## src/rtl/vga_timing_gen.sv

```systemverilog
// VGA timing generator: one pixel every two clk, counters exposed as x/y, and
// DAC outputs (RGB, sync, blank) registered one pixel period behind x/y.
module vga_timing_gen #(
  parameter int H_ACTIVE = 640,
  parameter int H_FP     = 16,
  parameter int H_SYNC   = 96,
  parameter int H_BP     = 48,
  parameter int V_ACTIVE = 480,
  parameter int V_FP     = 10,
  parameter int V_SYNC   = 2,
  parameter int V_BP     = 33
) (
  input  logic       clk,
  input  logic       rst_n,
  output logic [9:0] x,
  output logic [9:0] y,
  input  logic [7:0] red,
  input  logic [7:0] green,
  input  logic [7:0] blue,
  output logic [7:0] vga_r,
  output logic [7:0] vga_g,
  output logic [7:0] vga_b,
  output logic       vga_hs,
  output logic       vga_vs,
  output logic       vga_blank_n,
  output logic       vga_clk,
  output logic       frame_start
);

  localparam logic [9:0] H_LAST   = 10'(H_ACTIVE + H_FP + H_SYNC + H_BP - 1);
  localparam logic [9:0] V_LAST   = 10'(V_ACTIVE + V_FP + V_SYNC + V_BP - 1);
  localparam logic [9:0] H_ACT    = 10'(H_ACTIVE);
  localparam logic [9:0] V_ACT    = 10'(V_ACTIVE);
  localparam logic [9:0] HS_START = 10'(H_ACTIVE + H_FP);
  localparam logic [9:0] HS_END   = 10'(H_ACTIVE + H_FP + H_SYNC);
  localparam logic [9:0] VS_START = 10'(V_ACTIVE + V_FP);
  localparam logic [9:0] VS_END   = 10'(V_ACTIVE + V_FP + V_SYNC);

  logic       r_tick;
  logic [9:0] r_h, r_v;
  logic [7:0] r_r, r_g, r_b;
  logic       r_hs, r_vs, r_blank_n, r_fs;

  logic w_h_last, w_v_last, w_active, w_hs_n, w_vs_n;

  // >= rather than == so a corrupted counter still falls back into range
  assign w_h_last = (r_h >= H_LAST);
  assign w_v_last = (r_v >= V_LAST);
  assign w_active = (r_h < H_ACT) && (r_v < V_ACT);
  assign w_hs_n   = !((r_h >= HS_START) && (r_h < HS_END));
  assign w_vs_n   = !((r_v >= VS_START) && (r_v < VS_END));

  always_ff @(posedge clk or negedge rst_n) begin
    if (!rst_n) begin
      r_tick    <= 1'b0;
      r_h       <= '0;
      r_v       <= '0;
      r_r       <= '0;
      r_g       <= '0;
      r_b       <= '0;
      r_hs      <= 1'b1;
      r_vs      <= 1'b1;
      r_blank_n <= 1'b0;
      r_fs      <= 1'b0;
    end else begin
      r_tick <= ~r_tick;
      r_fs   <= 1'b0;
      // Pixel edge: everything below is sampled from pre-increment counters
      if (r_tick) begin
        r_h <= w_h_last ? '0 : r_h + 10'd1;
        if (w_h_last) r_v <= w_v_last ? '0 : r_v + 10'd1;
        r_fs      <= w_h_last && w_v_last;
        r_r       <= w_active ? red   : 8'd0;
        r_g       <= w_active ? green : 8'd0;
        r_b       <= w_active ? blue  : 8'd0;
        r_blank_n <= w_active;
        r_hs      <= w_hs_n;
        r_vs      <= w_vs_n;
      end
    end
  end

  assign x           = r_h;
  assign y           = r_v;
  assign vga_r       = r_r;
  assign vga_g       = r_g;
  assign vga_b       = r_b;
  assign vga_hs      = r_hs;
  assign vga_vs      = r_vs;
  assign vga_blank_n = r_blank_n;
  assign vga_clk     = r_tick;
  assign frame_start = r_fs;

endmodule

```

## config.mk

```make
export PLATFORM = asap7
export DESIGN_NAME = vga_timing_gen
export DESIGN_NICKNAME = d
export VERILOG_FILES = /design/src/rtl/vga_timing_gen.sv
export SDC_FILE = /design/constraint.sdc
export NUM_CORES = 1
export LEC_CHECK = 0
export BUFFER_PORTS_ARGS = -buffer_cell BUFx3_ASAP7_75t_R
export CAP_MARGIN = 20
export CORE_UTILIZATION = 40
export CORNER = WC
export DETAILED_ROUTE_END_ITERATION = 8
export PLACE_DENSITY_LB_ADDON = 0.15
export SYNTH_ARGS = -nofsm -noshare
export SYNTH_HDL_FRONTEND = slang
export SYNTH_SLANG_ARGS = --single-unit
```

## constraint.sdc

```tcl
# times in ps, capacitances in fF
create_clock -name clk -period 500 [get_ports clk]
set_input_delay 50 -clock clk [delete_from_list [all_inputs] [get_ports clk]]
set_output_delay 50 -clock clk [all_outputs]
set_load 1 [all_outputs]
```

==> results.toml, run 1 <==
[place]
port_buffers = 74
placed_area_um2 = 42.7
placed_cells = 393
place.gp.congestion = 0.520
hpwl_um = 486

[floorplanning]
fp.dieArea_um2 = 124
initial_utilization = 0.412
core_area_um2 = 80.8
die_x_um = 11.1
io_pins = 75
die_h_um = 11.1
rows = 33

[routing]
wl_um = 717
dr.pass1.iters = 2
route.detailed.drc = 0
ant_nets = 0
vias_per_cell = 5.89
drtIter0Drc = 63
dr_total_vias = 2629
wire_per_inst_um = 1.61

[grt]
grt_pass1_wl_mm = 1.13
grt_max_degree = 50
grt_pass1_vias = 2364
grt_usage = 0.0698
overflow = 0

[sta]
rsz0062_at_grt = "false"
finalMaxSlewViolations = 0
slew_headroom = 0.282
tightest_slew_ps = 230
fmax_ghz = 2.28
hold_viol = 0
fin_setup_tns_ps = 0
finalSetupViolCount = 0
layout_min_cycle_time_ps = 439
skew_ps = 10.1
min_period_over_period = 0.877

[pwr]
netSwitchingFraction = 0.295
power_leakage_nw = 508
pwr-share-seq = 0.510
p_switching_uw = 38.4
peakVddDrop_mv = 1.09
pwr-share-comb = 0.151
p_int_uw = 91.3
p_per_area_nw_per_um2 = 2790
p_total_uw = 130
power_frac_clock = 0.340

[cts]
ctsRootBufferMaster = "BUFx2"
cts_max_level = 2
cts.sinks = 49
clk_pin_slew_ps = 67
postCtsResizedCells = 0
clk_latency_ps = 85
numCtsBuffers = 5
clock_path_buffers = 2
cts_tree = "done"

[layout]
fillers = 435
stdcell_count = 446
fin_util = 0.577
stdcell_area_um2 = 46.7
final_cell_mix = "BUFx3, BUFx2, INVx1, DFFASRHQNx1, TIEHIx1"
drive_gt1_frac = 0.397
num-nets-final = 405
final_common_cell = "BUFx3"
areaGrowthSynthToFinish_pct = 40.3
antenna_cells = 0

[setup_path]
arrival_ps = 527
cp-start-kind = "register"
end_kind = "register"
r2r_setup_slack_ps = 61
worstPathMaxFanout = 16
critical_path_class = "reg -> reg"
required_ps = 589

[synthesis]
postSynthCellCount = 214
ys_async_sr_fraction = 1.00
netlist_top_cells_area = "DFFASRHQNx1, AO22x1, INVx1"
yosysSeqAreaShare = 0.558
yosys.area.top_type = "DFFASRHQNx1"
yosys_warnings = 1
synth_top_area_frac = 0.558
ys.flop_type = "DFFASRHQNx1"
synth.distinct_cells = 28
avgSynthCellArea_um2 = 0.155
netlist_area_um2 = 33.3
ys_seq_elements = 49

[flow_run]
drv_cap = 0

[hold_path]
hold_class = "in -> reg"

[outcome]
status = "finished clean"
[worst paths after layout]
| check | cells after the start | to | start |
|---|---|---|---|
| hold reg to reg | 1 | vga_hs$_DFFE_PN1P_ | vga_hs$_DFFE_PN1P_ |
| setup reg to reg | 4 | x[4]$_DFFE_PN0P_ | x[8]$_DFFE_PN0P_ |
| min in group asynchronous | 2 | vga_b[6]$_DFFE_PN0P_ | rst_n |
| setup / recovery | 4 | x[4]$_DFFE_PN0P_ | x[8]$_DFFE_PN0P_ |
| hold / removal | 3 | vga_b[3]$_DFFE_PN0P_ | blue[3] |
| max in group asynchronous | 2 | vga_hs$_DFFE_PN1P_ | rst_n |
[final cells by class]
class                           count  area (µm²)  area share
Sequential cell                    49        18.6       0.398
Inverter                           51        2.25      0.0481
Tap cell                           66        1.92      0.0412
Tie cell                           49        2.14      0.0459
Timing Repair Buffer              124        10.1       0.217
Clock inverter                      2       0.160     0.00344
Multi-Input combinational cell     99        11.0       0.235
Clock buffer                        6       0.539      0.0116
[cell usage after synthesis (all sizes together), types with 3 or more instances]
cell        n
OR3        11
AO22       24
OAI21       8
INV        51
AND3       12
BUF        14
AO21        5
OR5         3
OA211       6
AND2        3
DFFASRHQN  49
OA21        3
AOI21       6
OR4         6
[cell families after synthesis]
kind of cell	after synthesis	share of synthesized area
other cells	1	0.00131
buf+inv	65	0.111
xor+xnor	3	0.0145
simple gates	42	0.119
compound gates	54	0.196
flops	49	0.558
[registers in the layout (all words and copies together) (netlist names)]
signal	cells
frame_start	1
vga_b	8
vga_blank_n	1
vga_clk	1
vga_g	8
vga_hs	1
vga_r	8
vga_vs	1
x	10
y	10
[metal layers]
metal  vias to the layer above  global-route usage  part of all wire  routed length [µm]
M2                        1423               0.161              0.38                 270
M4                          35              0.0294              0.12                  86
M3                         181               0.131              0.46                 333
M6                           0                   0                 0                   0
M7                           -                   0                 0                   0
M1                         990                   -                 -                   -
M5                           0              0.0220             0.039                  28
[stage by stage]
step | setup slack (ps) | hold WS [ps]
after floorplan | 76.3 | 7.16
after global placement | 70.3 | 83.3
after detailed placement | 65.0 | 83.9
after CTS | 60.4 | 0.705
after global routing | 49.9 | 1.13
final | 61.3 | 9.41
[power by group through the flow]
stage,sequential (mW),clock (mW),combinational [mW]
4_1_cts,0.0663,0.0455,0.0176
6_report,0.0663,0.0442,0.0196
3_5_place_dp,0.0684,0,0.0147
2_1_floorplan,0.0683,0,0.00575
3_3_place_gp,0.0683,0,0.0147
5_1_grt,0.0665,0.0478,0.0208
[repair_timing]
| action | in CTS | in global routing |
|---|---|---|
| setup buffers | 0 | 0 |
| hold buffers | 26 | 19 |
| endpoints found under the hold margin | 64 | 19 |
[worst max-delay path, stage by stage (launching register included)]
cell and delay (ps):
DFFASRHQNx1 137, OR5x1 92, OA22x2 83, BUFx2 67
OA211x2 62
Note: power is estimated with default switching activity, not from simulation.
==> inputs of run 2 (changes only) <==
==> constraint.sdc (replaced) <==
# times in ps, capacitances in fF
create_clock -name clk -period 500 [get_ports clk]
set_input_delay 25 -clock clk [delete_from_list [all_inputs] [get_ports clk]]
set_output_delay 25 -clock clk [all_outputs]
set_load 1 [all_outputs]
==> results.toml, run 2 (synthesis gave the netlist of run 1 again) <==
[outcome]
status = "finished clean"

[hold_path]
hold_class = "in -> reg"
hp-start = "red[1]"
hold-path-endpoint = "vga_r[1]$_DFFE_PN0P_"
min_path_cells = 4

[floorplanning]
fp.dieArea_um2 = 124
core_area_um2 = 80.8
die_h_um = 11.1
rows = 33
initial_utilization = 0.412
io_pins = 75
die_x_um = 11.1

[cts]
numCtsBuffers = 5
clk_latency_ps = 85
cts_max_level = 2
clock_path_buffers = 2
cts_setup_buffers = 0
clk_pin_slew_ps = 73
cts.sinks = 49
cts_tree = "done"
ctsRootBufferMaster = "BUFx2"
cts_hold_buf = 53

[setup_path]
timing.rr.start = "x[8]$_DFFE_PN0P_"
required_ps = 589
arrival_ps = 528
cpPeakStageDelay_ps = 137
worstPathMaxFanout = 16
cp_cell_sequence = "OR5x1 -> OA22x2 -> BUFx2 -> OA211x2"
critical_path.startpoint = "x[8]$_DFFE_PN0P_"
path_buf_inv = 1
worst_path_max_delay_cell = "DFFASRHQNx1"
cp-start-kind = "register"
end_kind = "register"
r2r_cells = 4
cp_top_family = "compound AO/OA/AOI/OAI gates"
rr_endpoint = "x[4]$_DFFE_PN0P_"
critical_path_class = "reg -> reg"
r2r_setup_slack_ps = 61

[sta]
rsz0062_at_grt = "false"
slew_headroom = 0.595
finalSetupViolCount = 0
fin_ws_ps = 61.2
min_period_over_period = 0.878
tightest_slew_ps = 130
finalMaxSlewViolations = 0
hold_viol = 0
fin_setup_tns_ps = 0
layout_min_cycle_time_ps = 439
skew_ps = 9.94
fmax_ghz = 2.28

[pwr]
peakVddDrop_mv = 1.10
pwr-share-comb = 0.164
p_per_area_nw_per_um2 = 2760
netSwitchingFraction = 0.296
p_int_uw = 92.8
power_leakage_nw = 527
pwr-share-seq = 0.500
p_switching_uw = 39.2
power_frac_clock = 0.335

[place]
port_buffers = 74
placed_cells = 393
placed_area_um2 = 42.7
preCtsSetupSlack_ps = 65.0
hpwl_um = 486
place.gp.congestion = 0.520

[routing]
vias_per_cell = 5.83
drtIter0Drc = 43
dr_total_vias = 2703
ant_nets = 0
dr.pass1.iters = 4
route.detailed.drc = 0
wl_um = 748
wire_per_inst_um = 1.61

[layout]
num-nets-final = 423
drive_gt1_frac = 0.425
stdcell_area_um2 = 48.1
final_common_cell = "BUFx3"
antenna_cells = 0
areaGrowthSynthToFinish_pct = 44.4
final_cell_mix = "BUFx3, BUFx2, INVx1, DFFASRHQNx1, TIEHIx1"
stdcell_count = 464
fillers = 429

[grt]
grt_pass1_vias = 2515
grt_pass1_wl_mm = 1.19
grt_max_degree = 48
overflow = 0
grt_usage = 0.0742

[flow_run]
drv_cap = 0
run 2: cell types whose count changed in the layout (fill, tap and decap cells not counted):
cell / change
BUFx6f: +1
BUFx2: +17
run 2: per-stage QoR:
| step | power, mW | util | hold WS, ps |
|---|---|---|---|
| global placement | 0.0831 | 0.528 | 58.4 |
| detailed placement | 0.0831 | 0.528 | 58.9 |
| CTS | 0.132 | 0.585 | 0.689 |
| finish | 0.133 | 0.595 | 5.37 |
| global route | 0.137 | 0.595 | 0.273 |
| floorplan | 0.0741 | - | -17.8 |
run 2: cell type report:
| type | count | area [µm²] | share of cell area |
|---|---|---|---|
| clock buffer | 6 | 0.539 | 0.0112 |
| clock inverter | 2 | 0.160 | 0.00334 |
| inverter | 51 | 2.25 | 0.0467 |
| multi-input combinational | 99 | 11.0 | 0.228 |
| sequential | 49 | 18.6 | 0.387 |
| tap | 66 | 1.92 | 0.0400 |
| tie | 49 | 2.14 | 0.0446 |
| timing repair buffer | 142 | 11.5 | 0.239 |
run 2: worst max-delay path by stage:
| stage | to | slack (ps) | depth (start not counted) |
|---|---|---|---|
| 3_3_place_gp | x[4]$_DFFE_PN0P_ | 70 | 4 |
| 4_1_cts | x[4]$_DFFE_PN0P_ | 60 | 4 |
| 2_1_floorplan | y[6]$_DFFE_PN0P_ | 76 | 6 |
| 6_report | x[4]$_DFFE_PN0P_ | 61 | 4 |
| 5_1_grt | vga_g[3]$_DFFE_PN0P_ | 50 | 5 |
| 3_5_place_dp | x[4]$_DFFE_PN0P_ | 65 | 4 |
run 2: tightest hold or removal path: stages:
cell and delay (ps):
BUFx2 23, BUFx3 24, BUFx2 26, AO22x1 30
run 2: per-layer routing:
layer,wire [µm],share of wire,track usage
M7,0,0,0
M6,0,0,0
M5,27,0.036,0.0227
M4,81,0.11,0.0251
M3,346,0.46,0.142
M2,293,0.39,0.174
run 2: power groups by stage:
stage	combinational, mW	sequential [mW]	clock (mW)
3_5_place_dp	0.0147	0.0684	0
3_3_place_gp	0.0147	0.0683	0
5_1_grt	0.0231	0.0664	0.0476
4_1_cts	0.0206	0.0663	0.0455
6_report	0.0218	0.0663	0.0444
2_1_floorplan	0.00575	0.0683	0
==> inputs of run 3 (changes only) <==
clock period = 560 ps   (was 500 ps; I/O delays follow)
==> results.toml, run 3 (synthesis gave the netlist of run 1 again) <==
[outcome]
status = "finished clean"

[routing]
dr_total_vias = 2620
drtIter0Drc = 54
vias_per_cell = 5.84
wl_um = 703
wire_per_inst_um = 1.57
route.detailed.drc = 0
dr.pass1.iters = 3
ant_nets = 0

[grt]
busiest_layer = "M2"
grt_pass1_wl_mm = 1.19
grt_max_degree = 31
grtUsagem3 = 0.144
grt_usage = 0.0730
overflow = 0
use_m4 = 0.0278
m2_usage = 0.167
grt_pass1_vias = 2529

[layout]
fillers = 457
drive_gt1_frac = 0.402
final_cell_mix = "BUFx3, BUFx2, INVx1, DFFASRHQNx1, TIEHIx1"
final_common_cell = "BUFx3"
stdcell_count = 449
areaGrowthSynthToFinish_pct = 41.0
antenna_cells = 0
num-nets-final = 408
fin_util = 0.580

[floorplanning]
fp.dieArea_um2 = 124
core_area_um2 = 80.8
die_x_um = 11.1
die_h_um = 11.1
io_pins = 75
rows = 33
initial_utilization = 0.412

[flow_run]
drv_cap = 0

[place]
place.gp.congestion = 0.529
hpwl_um = 473
port_buffers = 74
placed_cells = 389

[setup_path]
cp_cell_sequence = "INVx1 -> OA211x2 -> AND3x1 -> AO22x1"
critical_path_class = "reg -> reg"
cp-start-kind = "register"
arrival_ps = 537
end_kind = "register"
cpPeakStageDelay_ps = 148
worstPathMaxFanout = 25
worst_path_max_delay_cell = "DFFASRHQNx1"
required_ps = 614

[cts]
cts_hold_buf = 52
cts_setup_buffers = 0
cts_tree = "done"
postCtsResizedCells = 0
cts_max_level = 2
numCtsBuffers = 5
clk_pin_slew_ps = 71
ctsRootBufferMaster = "BUFx2"
clk_latency_ps = 85
cts.sinks = 49
clock_path_buffers = 2

[sta]
rsz0062_at_grt = "false"
slew_headroom = 0.324
layout_min_cycle_time_ps = 483
min_period_over_period = 0.862
tightest_slew_ps = 216
finalMaxSlewViolations = 0
hold_viol = 0
hold_slack_ps = 7.98
finalSetupViolCount = 0
fmax_ghz = 2.07
fin_setup_tns_ps = 0
skew_ps = 11.4

[pwr]
p_per_area_nw_per_um2 = 2510
peakVddDrop_mv = 1.16
power_leakage_nw = 508

[hold_path]
hold_class = "in -> reg"
## run 3: cell count changes in the layout (fill, tap and decap cells not counted)
cell,previous run,this run
BUFx2,72,58
BUFx10,0,1
BUFx8,1,0
BUFx6f,1,0
INVx3,1,2
INVx4,1,0
## run 3: worst paths after layout
kind                                         start                    to  slack [ps]  cells after the start
worst max-delay path             vga_clk$_DFF_PN0_  vga_g[1]$_DFFE_PN0P_          77                      4
worst min-delay path                      green[6]  vga_g[6]$_DFFE_PN0P_           8                      4
worst max register to register   vga_clk$_DFF_PN0_  vga_g[1]$_DFFE_PN0P_          77                      4
worst min register to register  vga_hs$_DFFE_PN1P_    vga_hs$_DFFE_PN1P_          81                      1
max in group asynchronous                    rst_n  vga_b[4]$_DFFE_PN0P_         392                      5
min in group asynchronous                    rst_n  vga_b[1]$_DFFE_PN0P_          18                      4
## run 3: where the power goes
group | leakage, nW | internal (mW) | switching [mW] | total (mW)
clock | 11.1 | 0.0144 | 0.0259 | 0.0404
sequential | 113 | 0.0585 | 0.000560 | 0.0592
combinational | 384 | 0.0100 | 0.00778 | 0.0182
total | 508 | 0.0830 | 0.0342 | 0.118
## run 3: per-layer routing
metal  routed length, µm  vias up
M6                     0        0
M5                    24        0
M2                   265     1418
M3                   325      170
M1                     -      996
M7                     0        -
M4                    87       36
## run 3: cell type report
class | instances | area, µm² | share of cell area
Sequential cell | 49 | 18.6 | 0.396
Multi-Input combinational cell | 99 | 11.0 | 0.234
Timing Repair Buffer | 127 | 10.3 | 0.220
Inverter | 51 | 2.25 | 0.0479
Tie cell | 49 | 2.14 | 0.0457
Tap cell | 66 | 1.92 | 0.0410
Clock buffer | 6 | 0.569 | 0.0121
Clock inverter | 2 | 0.146 | 0.00311
## run 3: metrics by stage
stage	total power [mW]	area, µm²	worst slack [ps]
global route	0.122	46.9	52.5
finish	0.118	46.9	77.2
global placement	0.0743	42.4	104
detailed placement	0.0743	42.4	94.9
CTS	0.119	46.9	80.9
floorplan	0.0662	35.4	136
## run 3: worst max-delay path, delay by kind of cell (launching register included)
family / cells / cell delay, ps
buf+inv: 1 / 56
simple gates: 1 / 123
compound gates: 2 / 122
flops: 1 / 148
